This run uses the ASAP7 PDK with modified .lib files. The gates' delay, capacitance and power values were changed, so the results differ from those of the original ASAP7. The other PDK files (.lef, .gds, wire RC) are unchanged.

[src/rtl/inst_queue.sv]
// ---------------------------------------------------------------------------
// inst_queue
//   Circular instruction FIFO between fetch and issue. Each entry holds
//   {inst, pc, pred, pred_target}. The head entry is presented combinationally
//   (first-word-fall-through) so issue can decode and pop it in one cycle.
//
// Ports
//   clk, rst           clock, asynchronous active-high reset
//   flush              synchronous discard of all entries (wins over push/pop)
//   if_we, if_inst, if_pc, if_pred, if_pred_target
//                      fetch push request and payload
//   iq_full, iq_almost_full, iq_empty, iq_count
//                      occupancy status, derived from the count register only
//   iq_inst, iq_pc, iq_pred, iq_pred_target
//                      head entry, forced to 0 while empty
//   iq_re              issue pops the head this cycle
// ---------------------------------------------------------------------------
module inst_queue #(
    parameter int IQ_DEPTH       = 16,
    parameter int IQ_ADDR_WIDTH  = 4,
    parameter int IQ_AFULL_SLACK = 2
) (
    input  logic                     clk,
    input  logic                     rst,
    input  logic                     flush,
    input  logic                     if_we,
    input  logic [31:0]              if_inst,
    input  logic [31:0]              if_pc,
    input  logic                     if_pred,
    input  logic [31:0]              if_pred_target,
    output logic                     iq_full,
    output logic                     iq_almost_full,
    output logic                     iq_empty,
    output logic [IQ_ADDR_WIDTH:0]   iq_count,
    output logic [31:0]              iq_inst,
    output logic [31:0]              iq_pc,
    output logic                     iq_pred,
    output logic [31:0]              iq_pred_target,
    input  logic                     iq_re
);

    localparam logic [IQ_ADDR_WIDTH:0]   DEPTH = (IQ_ADDR_WIDTH+1)'(IQ_DEPTH);
    localparam logic [IQ_ADDR_WIDTH:0]   SLACK = (IQ_ADDR_WIDTH+1)'(IQ_AFULL_SLACK);
    localparam logic [IQ_ADDR_WIDTH-1:0] PTR_ONE = IQ_ADDR_WIDTH'(1);
    localparam logic [IQ_ADDR_WIDTH:0]   CNT_ONE = (IQ_ADDR_WIDTH+1)'(1);

    // Entry storage; contents are not reset, validity comes from count.
    logic [31:0] mem_inst   [IQ_DEPTH];
    logic [31:0] mem_pc     [IQ_DEPTH];
    logic        mem_pred   [IQ_DEPTH];
    logic [31:0] mem_target [IQ_DEPTH];

    logic [IQ_ADDR_WIDTH-1:0] head, tail;
    logic [IQ_ADDR_WIDTH:0]   count;
    logic [IQ_ADDR_WIDTH:0]   free_slots;
    logic                     push, pop;

    // Status comes from the registered count only, never from same-cycle
    // requests, so fetch/issue see a stable view for the whole cycle.
    assign free_slots     = DEPTH - count;
    assign iq_full        = (count == DEPTH);
    assign iq_empty       = (count == '0);
    assign iq_almost_full = (free_slots <= SLACK);
    assign iq_count       = count;

    // A push while full is dropped even if a pop frees a slot this cycle.
    assign push = if_we && !iq_full && !flush;
    assign pop  = iq_re && !iq_empty && !flush;

    always_ff @(posedge clk or posedge rst) begin
        if (rst) begin
            head  <= '0;
            tail  <= '0;
            count <= '0;
        end else if (flush) begin
            head  <= '0;
            tail  <= '0;
            count <= '0;
        end else begin
            if (push) tail <= tail + PTR_ONE;
            if (pop)  head <= head + PTR_ONE;
            case ({push, pop})
                2'b10:   count <= count + CNT_ONE;
                2'b01:   count <= count - CNT_ONE;
                default: count <= count;
            endcase
        end
    end

    always_ff @(posedge clk) begin
        if (push) begin
            mem_inst[tail]   <= if_inst;
            mem_pc[tail]     <= if_pc;
            mem_pred[tail]   <= if_pred;
            mem_target[tail] <= if_pred_target;
        end
    end

    // Fall-through head read, gated so an empty queue shows all zeros.
    always_comb begin
        iq_inst        = '0;
        iq_pc          = '0;
        iq_pred        = 1'b0;
        iq_pred_target = '0;
        if (!iq_empty) begin
            iq_inst        = mem_inst[head];
            iq_pc          = mem_pc[head];
            iq_pred        = mem_pred[head];
            iq_pred_target = mem_target[head];
        end
    end

endmodule
[config.mk]
export PLATFORM = asap7
export DESIGN_NAME = inst_queue
export DESIGN_NICKNAME = d
export VERILOG_FILES = /design/src/rtl/inst_queue.sv
export SDC_FILE = /design/constraint.sdc
export NUM_CORES = 1
export LEC_CHECK = 0
export ABC_AREA = 1
export BUFFER_PORTS_ARGS = -buffer_cell BUFx4_ASAP7_75t_R
export CORE_MARGIN = 1.2
export CORE_UTILIZATION = 30
export CORNER = TC
export DETAILED_ROUTE_END_ITERATION = 7
export GPL_ROUTABILITY_DRIVEN = 0
export PLACE_DENSITY = 0.49
export SYNTH_ARGS = -nofsm -noshare
export SYNTH_HDL_FRONTEND = slang
export SYNTH_SLANG_ARGS = --single-unit
export TC_NLDM_LIB_FILES = /design/modified/asap7sc7p5t_AO_RVT_TT_nldm_211120.lib /design/modified/asap7sc7p5t_INVBUF_RVT_TT_nldm_220122.lib /design/modified/asap7sc7p5t_OA_RVT_TT_nldm_211120.lib /design/modified/asap7sc7p5t_SIMPLE_RVT_TT_nldm_211120.lib /design/modified/asap7sc7p5t_SEQ_RVT_TT_nldm_220123.lib
[constraint.sdc]
# times in ps, capacitances in fF
create_clock -name clk -period 890 [get_ports clk]
set_clock_uncertainty 15 [all_clocks]
set_input_delay 89 -clock clk [delete_from_list [all_inputs] [get_ports clk]]
set_output_delay 89 -clock clk [all_outputs]
set_load 5 [all_outputs]
[asap7_excerpts/config.mk]
# From asap7/config.mk (excerpt)
# The design's config.mk overrides what is set with ?=.
export DONT_USE_CELLS          = *x1p*_ASAP7* *xp*_ASAP7*
export DONT_USE_CELLS          += SDF* ICG*
export MIN_ROUTING_LAYER       ?= M2
export MIN_CLK_ROUTING_LAYER   ?= M4
export MAX_ROUTING_LAYER       ?= M7
[asap7_excerpts/tech.lef]
# From asap7/lef/asap7_tech_1x_201209.lef (excerpt)
LAYER M2
  TYPE ROUTING ;
  DIRECTION HORIZONTAL ;
  WIDTH 0.018 ;
  PITCH 0.045 0.036 ;
END M2
LAYER M3
  TYPE ROUTING ;
  DIRECTION VERTICAL ;
  PITCH 0.036 ;
  WIDTH 0.018 ;
END M3
LAYER M4
  TYPE ROUTING ;
  DIRECTION HORIZONTAL ;
  PITCH 0.048 ;
  WIDTH 0.024 ;
END M4
LAYER M5
  TYPE ROUTING ;
  DIRECTION VERTICAL ;
  PITCH 0.048 ;
  WIDTH 0.024 ;
END M5
LAYER M6
  TYPE ROUTING ;
  DIRECTION HORIZONTAL ;
  PITCH 0.064 ;
  WIDTH 0.032 ;
END M6
LAYER M7
  TYPE ROUTING ;
  DIRECTION VERTICAL ;
  PITCH 0.064 ;
  WIDTH 0.032 ;
  TYPE ROUTING ;
  DIRECTION VERTICAL ;
END M7
# From asap7/lef/asap7sc7p5t_28_R_1x_220121a.lef (excerpt)
SITE asap7sc7p5t
  CLASS CORE ;
  SIZE 0.054 BY 0.270 ;
END asap7sc7p5t
[asap7_excerpts/setRC.tcl]
# From asap7/setRC.tcl (excerpt)
# Resistance in kohm and capacitance in fF, per um of wire. Final timing uses extracted values instead.
set_layer_rc -layer M2 -resistance 4.62311E-02 -capacitance 1.84542E-01
set_layer_rc -layer M3 -resistance 3.63251E-02 -capacitance 1.53955E-01
set_layer_rc -layer M4 -resistance 2.03083E-02 -capacitance 1.89434E-01
set_layer_rc -layer M5 -resistance 1.93005E-02 -capacitance 1.71593E-01
set_layer_rc -layer M6 -resistance 1.18619E-02 -capacitance 1.76146E-01
set_layer_rc -layer M7 -resistance 1.25311E-02 -capacitance 1.47030E-01
set_wire_rc -signal -resistance 3.23151E-02 -capacitance 1.73323E-01
set_wire_rc -clock -resistance 5.13971E-02 -capacitance 1.44549E-01
[asap7_excerpts/modified/cells.lib]
/* modified .lib (not the original values) */
/* An excerpt, not the whole library; the values are the modified ones that the flow read. It holds,
   for a selection of cell families, the type with the most instances after synthesis. Some cells of
   the worst setup path after layout are included. Some of that path's arcs have their delay table,
   with only the index points near the path's slews and loads. Further tables are examples, with
   their first few index points only. Units and nominal conditions, the same in each file, are given
   once. Other cells, attributes and tables are omitted. */
/* /design/modified/asap7sc7p5t_AO_RVT_TT_nldm_211120.lib (modified) */
library (asap7sc7p5t_AO_RVT_TT_nldm_211120) {
  delay_model : table_lookup;
  capacitive_load_unit (1,ff);
  leakage_power_unit : "1pW";
  time_unit : "1ps";
  voltage_unit : "1V";
  input_threshold_pct_fall : 50;
  input_threshold_pct_rise : 50;
  nom_voltage : 0.7;
  output_threshold_pct_fall : 50;
  output_threshold_pct_rise : 50;
  slew_lower_threshold_pct_fall : 10;
  slew_lower_threshold_pct_rise : 10;
  slew_upper_threshold_pct_fall : 90;
  slew_upper_threshold_pct_rise : 90;
  lu_table_template (delay_template_7x7_x1) {
    variable_1 : input_net_transition;
    variable_2 : total_output_net_capacitance;
  }
  power_lut_template (power_template_7x7_x1) {
    variable_1 : input_transition_time;
    variable_2 : total_output_net_capacitance;
  }
  cell (AOI21x1_ASAP7_75t_R) {
    area : 0.11664;
    leakage_power () {
      value : 222.178;
    }
    pin (Y) {
      direction : output;
      function : "(!A1 * !B) + (!A2 * !B)";
      timing () {
        related_pin : "A2";
        timing_sense : negative_unate;
        timing_type : combinational;
        cell_fall (delay_template_7x7_x1) {
          index_1 ("20, 40");
          index_2 ("0.36, 0.72, 1.44");
          values ( \
            "11.9106, 13.4868, 16.4345", \
            "15.0814, 17.0734, 20.6387" \
          );
        }
      }
      internal_power () {
        related_pin : "B";
        when : "(!A1 * !A2)";
        rise_power (power_template_7x7_x1) {
          index_1 ("5, 10");
          index_2 ("0.36, 0.72, 1.44");
          values ( \
            "0.388095, 0.394134, 0.401503", \
            "0.379305, 0.386816, 0.393611" \
          );
        }
      }
    }
    pin (A1) {
      direction : input;
      capacitance : 1.1904;
    }
    pin (A2) {
      direction : input;
      capacitance : 1.03072;
    }
    pin (B) {
      direction : input;
      capacitance : 1.21378;
    }
  }
}
/* /design/modified/asap7sc7p5t_INVBUF_RVT_TT_nldm_220122.lib (modified) */
library (asap7sc7p5t_INVBUF_RVT_TT_nldm_211120) {
  lu_table_template (delay_template_7x7_x1) {
    variable_1 : input_net_transition;
    variable_2 : total_output_net_capacitance;
  }
  cell (BUFx2_ASAP7_75t_R) {
    area : 0.0729;
    leakage_power () {
      value : 248.295;
    }
    pin (Y) {
      direction : output;
      function : "A";
    }
    pin (A) {
      direction : input;
      capacitance : 0.534279;
    }
  }
  cell (BUFx4f_ASAP7_75t_R) {
    area : 0.11664;
    pin (Y) {
      direction : output;
      function : "A";
      timing () {
        related_pin : "A";
        timing_sense : positive_unate;
        timing_type : combinational;
        cell_rise (delay_template_7x7_x1) {
          index_1 ("20, 40, 80");
          index_2 ("2.88, 5.76");
          values ( \
            "34.3146, 39.5718", \
            "42.4869, 47.9091", \
            "53.711, 59.2466" \
          );
        }
      }
    }
    pin (A) {
      direction : input;
      capacitance : 1.00419;
    }
  }
  cell (INVx1_ASAP7_75t_R) {
    area : 0.04374;
    leakage_power () {
      value : 94.6438;
    }
    pin (Y) {
      direction : output;
      function : "!A";
      timing () {
        related_pin : "A";
        timing_sense : negative_unate;
        timing_type : combinational;
        cell_fall (delay_template_7x7_x1) {
          index_1 ("20, 40");
          index_2 ("0.72, 1.44, 2.88");
          values ( \
            "11.8241, 15.6479, 21.53", \
            "15.5247, 20.8524, 28.7623" \
          );
        }
      }
    }
    pin (A) {
      direction : input;
      capacitance : 0.781109;
    }
  }
}
/* /design/modified/asap7sc7p5t_OA_RVT_TT_nldm_211120.lib (modified) */
library (asap7sc7p5t_OA_RVT_TT_nldm_211120) {
  lu_table_template (delay_template_7x7_x1) {
    variable_1 : input_net_transition;
    variable_2 : total_output_net_capacitance;
  }
  cell (OA21x2_ASAP7_75t_R) {
    area : 0.10206;
    leakage_power () {
      value : 220.499;
    }
    pin (Y) {
      direction : output;
      function : "(A1 * B) + (A2 * B)";
      timing () {
        related_pin : "A1";
        timing_sense : positive_unate;
        timing_type : combinational;
        cell_rise (delay_template_7x7_x1) {
          index_1 ("20, 40, 80");
          index_2 ("1.44, 2.88");
          values ( \
            "44.2083, 50.3976", \
            "53.7294, 60.0526", \
            "66.847, 73.3402" \
          );
        }
      }
    }
    pin (A1) {
      direction : input;
      capacitance : 0.549137;
    }
    pin (A2) {
      direction : input;
      capacitance : 0.579042;
    }
    pin (B) {
      direction : input;
      capacitance : 0.566927;
    }
  }
}
/* /design/modified/asap7sc7p5t_SIMPLE_RVT_TT_nldm_211120.lib (modified) */
library (asap7sc7p5t_SIMPLE_RVT_TT_nldm_211120) {
  lu_table_template (delay_template_7x7_x1) {
    variable_1 : input_net_transition;
    variable_2 : total_output_net_capacitance;
  }
  power_lut_template (power_template_7x7_x1) {
    variable_1 : input_transition_time;
    variable_2 : total_output_net_capacitance;
  }
  cell (AND2x2_ASAP7_75t_R) {
    area : 0.08748;
    leakage_power () {
      value : 206.705;
    }
    pin (Y) {
      direction : output;
      function : "(A * B)";
      timing () {
        related_pin : "A";
        timing_sense : positive_unate;
        timing_type : combinational;
        cell_rise (delay_template_7x7_x1) {
          index_1 ("5, 10");
          index_2 ("1.44, 2.88, 5.76");
          values ( \
            "27.4702, 32.5357, 41.3365", \
            "29.1826, 34.2328, 43.0675" \
          );
        }
      }
    }
    pin (A) {
      direction : input;
      capacitance : 0.473659;
    }
    pin (B) {
      direction : input;
      capacitance : 0.515796;
    }
  }
  cell (FAx1_ASAP7_75t_R) {
    area : 0.20412;
    leakage_power () {
      value : 292.821;
    }
    pin (CON) {
      direction : output;
      function : "(!A * !B) + (!A * !CI) + (!B * !CI)";
      timing () {
        related_pin : "A";
        timing_sense : negative_unate;
        timing_type : combinational;
        cell_rise (delay_template_7x7_x1) {
          index_1 ("5, 10, 20");
          index_2 ("0.72, 1.44");
          values ( \
            "25.841, 33.4213", \
            "27.9934, 35.6461", \
            "31.845, 39.4881" \
          );
        }
      }
    }
    pin (SN) {
      direction : output;
      function : "(A * B * !CI) + (A * !B * CI) + (!A * B * CI) + (!A * !B * !CI)";
    }
    pin (A) {
      direction : input;
      capacitance : 2.37505;
    }
    pin (B) {
      direction : input;
      capacitance : 2.59572;
    }
    pin (CI) {
      direction : input;
      capacitance : 1.9428;
    }
  }
  cell (NAND2x1_ASAP7_75t_R) {
    area : 0.08748;
    leakage_power () {
      value : 197.069;
    }
    pin (Y) {
      direction : output;
      function : "(!A) + (!B)";
      timing () {
        related_pin : "A";
        timing_sense : negative_unate;
        timing_type : combinational;
        cell_rise (delay_template_7x7_x1) {
          index_1 ("5, 10, 20");
          index_2 ("0.72, 1.44, 2.88");
          values ( \
            "15.3581, 19.7451, 28.3017", \
            "17.8969, 22.4279, 30.956", \
            "23.311, 27.7567, 36.3904" \
          );
        }
      }
    }
    pin (A) {
      direction : input;
      capacitance : 1.36645;
    }
    pin (B) {
      direction : input;
      capacitance : 1.36666;
    }
  }
  cell (NOR2x1_ASAP7_75t_R) {
    area : 0.08748;
    leakage_power () {
      value : 150.996;
    }
    pin (Y) {
      direction : output;
      function : "(!A * !B)";
      timing () {
        related_pin : "A";
        timing_sense : negative_unate;
        timing_type : combinational;
        cell_rise (delay_template_7x7_x1) {
          index_1 ("5, 10, 20");
          index_2 ("0.72, 1.44, 2.88");
          values ( \
            "12.155, 15.8294, 23.068", \
            "14.1242, 17.8276, 25.1039", \
            "17.2507, 21.3716, 28.687" \
          );
        }
      }
      internal_power () {
        related_pin : "B";
        rise_power (power_template_7x7_x1) {
          index_1 ("5, 10");
          index_2 ("0.72, 1.44, 2.88");
          values ( \
            "0.291944, 0.297665, 0.301777", \
            "0.282688, 0.291492, 0.293934" \
          );
        }
      }
    }
    pin (A) {
      direction : input;
      capacitance : 0.931265;
    }
    pin (B) {
      direction : input;
      capacitance : 0.945977;
    }
  }
  cell (OR3x2_ASAP7_75t_R) {
    area : 0.10206;
    leakage_power () {
      value : 153.087;
    }
    pin (Y) {
      direction : output;
      function : "(A) + (B) + (C)";
      timing () {
        related_pin : "A";
        timing_sense : positive_unate;
        timing_type : combinational;
        cell_rise (delay_template_7x7_x1) {
          index_1 ("5, 10");
          index_2 ("1.44, 2.88, 5.76");
          values ( \
            "18.1024, 21.9335, 28.9698", \
            "20.1844, 24.0077, 31.0463" \
          );
        }
      }
    }
    pin (A) {
      direction : input;
      capacitance : 0.697923;
    }
    pin (B) {
      direction : input;
      capacitance : 0.650312;
    }
    pin (C) {
      direction : input;
      capacitance : 0.684955;
    }
  }
  cell (TIEHIx1_ASAP7_75t_R) {
    area : 0.04374;
    leakage_power () {
      value : 1.0785;
    }
    pin (H) {
      direction : output;
      function : "1";
    }
  }
  cell (XOR2x2_ASAP7_75t_R) {
    area : 0.16038;
    leakage_power () {
      value : 411.587;
    }
    pin (Y) {
      direction : output;
      function : "(A * !B) + (!A * B)";
      timing () {
        related_pin : "A";
        timing_sense : positive_unate;
        timing_type : combinational;
        when : "!B";
        cell_rise (delay_template_7x7_x1) {
          index_1 ("5, 10");
          index_2 ("1.44, 2.88, 5.76");
          values ( \
            "24.4132, 28.5535, 35.6494", \
            "25.6916, 29.8292, 36.9249" \
          );
        }
      }
    }
    pin (A) {
      direction : input;
      capacitance : 1.01292;
    }
    pin (B) {
      direction : input;
      capacitance : 1.06923;
    }
  }
}
/* /design/modified/asap7sc7p5t_SEQ_RVT_TT_nldm_220123.lib (modified) */
library (asap7sc7p5t_SEQ_RVT_TT_nldm_220123) {
  lu_table_template (delay_template_7x7) {
    variable_1 : input_net_transition;
    variable_2 : total_output_net_capacitance;
  }
  power_lut_template (passive_power_template_7x1) {
    variable_1 : input_transition_time;
  }
  cell (DFFASRHQNx1_ASAP7_75t_R) {
    area : 0.37908;
    pin (QN) {
      direction : output;
      function : "IQN";
      timing () {
        related_pin : "CLK";
        timing_sense : non_unate;
        timing_type : rising_edge;
        cell_fall (delay_template_7x7) {
          index_1 ("10, 20, 40");
          index_2 ("0.72, 1.44");
          values ( \
            "81.582, 90.3854", \
            "86.6517, 95.4575", \
            "95.1952, 104.012" \
          );
        }
      }
    }
    pin (CLK) {
      direction : input;
      capacitance : 0.499931;
    }
    pin (D) {
      direction : input;
      capacitance : 0.606613;
    }
    pin (RESETN) {
      direction : input;
      capacitance : 0.798973;
    }
    pin (SETN) {
      direction : input;
      capacitance : 1.16581;
    }
    ff (IQN,IQNN) {
      clear : "!SETN";
      clocked_on : "CLK";
      next_state : "!D";
      preset : "!RESETN";
    }
  }
  cell (DFFHQNx1_ASAP7_75t_R) {
    area : 0.2916;
    leakage_power () {
      value : 408.932;
    }
    pin (QN) {
      direction : output;
      function : "IQN";
    }
    pin (CLK) {
      direction : input;
      capacitance : 0.512715;
      internal_power () {
        when : "(!D * !QN)";
        fall_power (passive_power_template_7x1) {
          index_1 ("5, 10");
          values ( \
            "0.797633, 0.792863" \
          );
        }
      }
    }
    pin (D) {
      direction : input;
      capacitance : 0.603528;
    }
    ff (IQN,IQNN) {
      clocked_on : "CLK";
      next_state : "!D";
    }
  }
}
The following results are with the modified .lib, not the original.
## After elaboration in Yosys (flattened, before gate mapping)

Memory sizes are Yosys's and may differ from the RTL's.
Cells that the tools add are included.
W data, S select, Z words.

- Bits in registers: 13
- Latch bits: 0
- RAM bits: 1552
- Memory bits (read-only): 0
- Bits of input ports: 102
- Output and inout port bits: 105
- Logic and storage cells: 39
- Memories kept: 4

Memory list:

| name | words | width | rd ports | clocked after Yosys merged registers in | write ports | line | text |
|---|---|---|---|---|---|---|---|
| mem_inst | 16 | 32 | 1 | 0 | 1 | 48 | `logic [31:0] mem_inst [IQ_DEPTH];` |
| mem_pc | 16 | 32 | 1 | 0 | 1 | 49 | `logic [31:0] mem_pc [IQ_DEPTH];` |
| mem_target | 16 | 32 | 1 | 0 | 1 | 51 | `logic [31:0] mem_target [IQ_DEPTH];` |
| mem_pred | 16 | 1 | 1 | 0 | 1 | 50 | `logic mem_pred [IQ_DEPTH];` |

- Add/sub/neg operators: 5
- Multipliers: 0
- Div/mod/pow operators: 0
- Magnitude comparators: 1
- Equality and inequality tests: 3
- Shifts and indexed selects: 0
- Mux-type cells: 12
- Bitwise operators: 0
- Reductions and logical operators: 11

Operators with widths:

| kind | count |
|---|---|
| $mux W32 | 3 |
| $mux W4 | 4 |
| $pmux W5 S2 | 1 |
| $add A4 B1 Y4 const B | 2 |
| $add A5 B1 Y5 const B | 1 |
| $eq A5 B5 Y1 const B | 1 |
| $le A5 B2 Y1 const B | 1 |
| $logic_not A5 Y1 | 1 |
| $mux W5 | 1 |
| $sub A5 B1 Y5 const B | 1 |
| $sub A5 B5 Y5 const A | 1 |
| $logic_and A1 B1 Y1 | 4 |
| $reduce_bool A2 Y1 | 2 |
| $logic_not A1 Y1 | 3 |
| $mux W1 | 3 |
| $reduce_bool A3 Y1 | 1 |
| $eq A2 B1 Y1 const B | 1 |
| $eq A2 B2 Y1 const B | 1 |

## Depth between registers and ports, before layout

- Word-level depth: 7
- Gate-level depth with buffers: 14
- Mapped depth without buffers: 13

## Worst setup path before layout

OpenSTA, ideal clock, no wires.

- Path kind: reg2reg
- Start: register count[0], in the netlist iq_count[0]
- End: register count[3], in the netlist iq_count[3]
- Library setup time: 39.3 ps
- Arrival time: 611.7 ps
- Required time: 835.7 ps
- Path slack: 224.0 ps
- Stages on the path, launching flop included: 13
- Path buffers: 0
- Clock period less this slack: 666.0 ps
- Cell sequence: DFFASRHQNx1 NAND2x1 NOR2x1 AOI21x1 INVx1 NOR2x1 INVx1 FAx1 FAx1 XOR2x2 XOR2x2 AOI22x1 INVx1

- Cells in the longest elaborated chain, start to end: 7
- Elaborated cells between the ends (all ways): 15
- Classes of those cells: add/sub (2); eq/ne (3); mux (2); reduce/logical (8)

RTL lines:

| what | line | text |
|---|---|---|
| start: declaration | 54 | `logic [IQ_ADDR_WIDTH:0] count;` |
| start signal: assignment | 83 | `2'b10: count <= count + CNT_ONE;` |
| start signal: assignment | 84 | `2'b01: count <= count - CNT_ONE;` |
| start signal: assignment | 85 | `default: count <= count;` |
| $eq A5 B5 Y1 or $logic_not A5 Y1 (tied branches) | 61, 62 |  |
| $logic_not A1 Y1 (on tied branches) | - |  |
| $logic_and A1 B1 Y1 (on tied branches) (2 in series) | 67, 68 |  |
| $eq A2 B1 Y1 or $eq A2 B2 Y1 (tied branches) | 82 | `case ({push, pop})` |
| $pmux W5 S2 | 82 |  |
| $mux W5 | 75 | `end else if (flush) begin` |

Parallel ways exist; a longest one is shown, timed or not.
A chain may end at the register's enable or synchronous reset.

## Worst setup path in the final report

- Start: register head[0]
- End: output port iq_pc[25]

- Cells in the longest elaborated chain, start to end: 2

RTL lines:

| what | line | text |
|---|---|---|
| start: declaration | 53 | `logic [IQ_ADDR_WIDTH-1:0] head, tail;` |
| start signal: assignment | 81 | `if (pop) head <= head + PTR_ONE;` |
| $mem_v2 Z16 W32 | - |  |
| $mux W32 | 105 | `if (!iq_empty) begin` |
| end: declaration | 36 | `output logic [31:0] iq_pc,` |

No other way between the ends.

## The excerpt's cells in the synthesized netlist

Instances and area:

| cell | count | area (um^2) |
|---|---|---|
| AOI21x1 | 1946 | 226.981 |
| INVx1 | 1805 | 78.951 |
| NOR2x1 | 1570 | 137.344 |
| DFFHQNx1 | 1552 | 452.563 |
| OA21x2 | 486 | 49.601 |
| BUFx2 | 446 | 32.513 |
| NAND2x1 | 306 | 26.769 |
| AND2x2 | 229 | 20.033 |
| DFFASRHQNx1 | 13 | 4.928 |
| BUFx4f | 10 | 1.166 |
| XOR2x2 | 4 | 0.642 |
| OR3x2 | 3 | 0.306 |
| FAx1 | 2 | 0.408 |
| TIEHIx1 | 1 | 0.044 |
| types not in the excerpt (18) | 1380 | 140.362 |
| total | 9753 | 1172.611 |

## Cell delays on the worst setup path of the routed design

Extracted parasitics: loads include the wires, and delays are computed at the effective capacitance, not at the whole load.

- Path kind: reg2out
- Clock arrival at the launching flip-flop: 208.6 ps

Arc by arc:

| cell | pins | edges | wire delay to the input (ps) | input slew (ps) | output load (fF) | cell delay (ps) |
|---|---|---|---|---|---|---|
| DFFASRHQNx1 | CLK->QN | rise->fall | 0.0 | 26.2 | 1.25 | 95.7 |
| BUFx10 | A->Y | fall->fall | 0.1 | 38.9 | 32.35 | 68.8 |
| CKINVDCx6p67 | A->Y | fall->rise | 11.6 | 62.9 | 65.75 | 66.1 |
| BUFx16f | A->Y | rise->rise | 26.1 | 151.8 | 27.92 | 83.6 |
| OA21x2 | A1->Y | rise->rise | 2.5 | 45.5 | 1.07 | 53.9 |
| AOI21x1 | A2->Y | rise->fall | 0.0 | 22.4 | 1.22 | 16.0 |
| AOI21x1 | A2->Y | fall->rise | 0.1 | 33.8 | 1.04 | 22.3 |
| INVx1 | A->Y | rise->fall | 0.1 | 39.0 | 0.75 | 15.5 |
| AO21x1 | B->Y | fall->fall | 0.1 | 16.6 | 1.47 | 33.0 |
| AOI21x1 | A1->Y | fall->rise | 0.1 | 18.6 | 2.33 | 24.0 |
| BUFx4f | A->Y | rise->rise | 0.8 | 47.2 | 5.20 | 48.6 |

- Arrival time: 778.2 ps
- Required time: 786.0 ps
- Path slack: 7.8 ps

The following results are with the modified .lib, not the original.
==> impl_metrics.tcl <==
set metrics [dict create \
    ys_types 32 \
    seq_power_share 0.333 \
    critPathMaxFanout 22 \
    vias_per_cell 7.56 \
    p_clk_frac 0.215 \
    dr.pass1.iters 4 \
    crit_path_start_kind "flip-flop" \
    ys_seq_area_frac 0.390 \
    initial_core_util 0.302 \
    maxCapViolCount 0 \
    timing.slew.headroom 0.0449 \
    die_x_um 64.9 \
    fin_hold_ws_ps 27.8 \
    p_comb_frac 0.452 \
    sw_frac_of_total 0.299 \
    tightest_slew_ps 306 \
    path_class "reg -> out" \
    synth_area_mm2 0.00117 \
    pwr_density_cell_mw_per_mm2 8950 \
    vias 80300 \
    die_y_um 64.9 \
    post-route-min-period_ps 882 \
    cts_max_path_buffers 4 \
    final-max-slew-violation-count 0 \
    fin_util 0.329 \
    layout-drive-gt1-share 0.169 \
    cts_htree_levels 3 \
    track_usage 0.0883 \
    finalCritPeriodShare 0.991 \
    grt-ovfl-total 0 \
    final_common_cell "AOI21x1" \
    hpwl_mm 17.2 \
    final_cell_mix "1946 x AOI21x1, 1801 x INVx1, 1570 x NOR2x1, 1552 x DFFHQNx1, 742 x AO21x1" \
    rows 230 \
    cts_buffers 99 \
    n_antenna_cell 0 \
    ios 207 \
    async_flop_share 0.00831 \
    netlist_instances 9753 \
    worstHoldPathType "in -> reg" \
    grt_pass1_vias 71200 \
    finalHoldViolations 0 \
    max_freq_mhz 1130 \
    wl_per_cell_um 3.00 \
    leakagePower_nw 2030 \
    synth-seq-cells 1565 \
    drt_iter0_markers 865 \
    n_fill_cell 18000 \
    numPortBuffers 206 \
    drc 0 \
    synthToLayoutAreaGrowth_pct 8.85 \
    power.switching_mw 3.42 \
    grt_max_degree 98 \
    ir_drop_v 0.00285 \
    cts_root_buffer "BUFx16f" \
    grt_pass1_wl_mm 45.2 \
    cts_tree "built" \
    clock-sinks 1565 \
    synth_warnings 1 \
    ys.flop_type "DFFHQNx1" \
    worstSkewPairLatency_ps 207 \
    setup_viol 0 \
    avgSynthCellArea_um2 0.120 \
    arrival_ps 778 \
    final_nets 9959 \
    status "complete, no violations" \
    p_int_mw 8.01 \
    core_mm2 0.00388 \
    grt_setup_unrepaired "true" \
    cp.required_ps 786 \
    ant_nets 0 \
    dieArea_mm2 0.00421 \
    cp-end-kind "output port" \
    clk_pin_slew_ps 26 \
    wl_mm 31.8 \
]
## power by group through the flow
stage | clock, mW | sequential, mW | combinational [mW]
after floorplan | 0 | 3.91 | 3.74
after global placement | 0 | 3.93 | 4.57
after detailed placement | 0 | 3.93 | 4.58
after CTS | 2.48 | 3.80 | 5.17
after global routing | 2.55 | 3.82 | 5.39
final | 2.45 | 3.80 | 5.17
## worst max-delay path: stages, from the launching register on
cell	delay, ps
DFFASRHQNx1	96
BUFx10	69
CKINVDCx6p67	66
BUFx16f	84
OA21x2	54
AOI21x1	16
AOI21x1	22
INVx1	16
AO21x1	33
AOI21x1	24
BUFx4f	49
## worst paths after layout
check                                   from                to  slack [ps]  cells past startpoint
max                                  head[0]         iq_pc[25]           8                     10
min                        if_pred_target[5]  mem_target[0][5]          28                      4
max reg2reg                      iq_count[3]   mem_inst[2][26]          92                     10
min reg2reg                     mem_pc[4][4]      mem_pc[4][4]          82                      3
max in group asynchronous                rst           tail[3]         769                      7
min in group asynchronous                rst       iq_count[3]          38                      7
## Yosys cell counts, types with 2 or more instances
cell type    count  area (um2)
AND2x2         229        20.0
NOR2x1        1570         137
BUFx3          172        15.0
OA21x2         486        49.6
BUFx4            2       0.204
XOR2x2           4       0.642
BUFx5            4       0.467
BUFx6f         134        19.5
DFFHQNx1      1552         453
NOR2x2          16        2.33
DFFASRHQNx1     13        4.93
AOI21x1       1946         227
FAx1             2       0.408
INVx2            3       0.175
AO221x1         67        9.77
AO21x1         745        65.2
AOI22x1          4       0.583
NAND2x1        306        26.8
AND3x1           2       0.175
BUFx2          446        32.5
INVx1         1805        79.0
OR3x2            3       0.306
BUFx4f          10        1.17
OAI21x1        224        26.1
## sequential cells by signal, summed over array words and instances (netlist names)
name and count:
head 4, iq_count 5, mem_inst 512, mem_pc 512
mem_pred 16, mem_target 512, tail 4
## cell families (layout without fill, tap and decap cells)
family	count (synthesis)	count (layout)	share of synthesized area
AND/OR/NAND/NOR	2129	2129	0.160
adder cells (fa/ha/maj)	2	2	0.000348
buffers and inverters	2577	2737	0.126
other	1	13	0.0000373
XOR/XNOR	5	5	0.000684
flip-flops	1565	1565	0.390
AO/OA/AOI/OAI	3474	3474	0.323
## layout make-up
type	count	area, um2	share of cell area
clock inverters	37	2.93	0.00230
flip-flops and latches	1565	457	0.358
inverters	1809	80.0	0.0627
well taps	692	20.2	0.0158
multi-input cells	5610	567	0.444
clock buffers	134	47.8	0.0374
repair inverters	6	0.700	0.000548
tie cells	13	0.569	0.000445
repair buffers	751	99.7	0.0781
## layer usage
metal | up-vias | global-route usage | wire length [um]
M2 | 46300 | 0.224 | 14000
M3 | 3175 | 0.181 | 15300
M4 | 307 | 0.0109 | 1940
M6 | 0 | 0 | 0
M1 | 30600 | - | -
M7 | - | 0 | 0
M5 | 0 | 0.0110 | 538
## timing repair
action | in CTS | in global routing
pin swaps | 25 | 31
endpoints found under the hold margin | 1578 | 0
cloned | 64 | 7
setup endpoints to repair | 98 | 95
gates resized for setup | 274 | 33
setup buffers | 17 | 5
hold buffers | 184 | 0
## through the flow
| stage | std cells | cell area (um2) | TNS (ps) | setup slack, ps | power (mW) |
|---|---|---|---|---|---|
| 2_1_floorplan | 9765 | 1170 | 0 | 224 | 7.65 |
| 4_1_cts | 10600 | 1270 | -429 | -20.7 | 11.5 |
| 3_5_place_dp | 10200 | 1180 | 0 | 58.1 | 8.51 |
| 5_1_grt | 10600 | 1280 | -1406 | -31.1 | 11.8 |
| 3_3_place_gp | 10200 | 1180 | 0 | 56.5 | 8.50 |
| 6_report | 10600 | 1280 | 0 | 7.82 | 11.4 |
No activity file was read; power rests on OpenSTA's default activity.
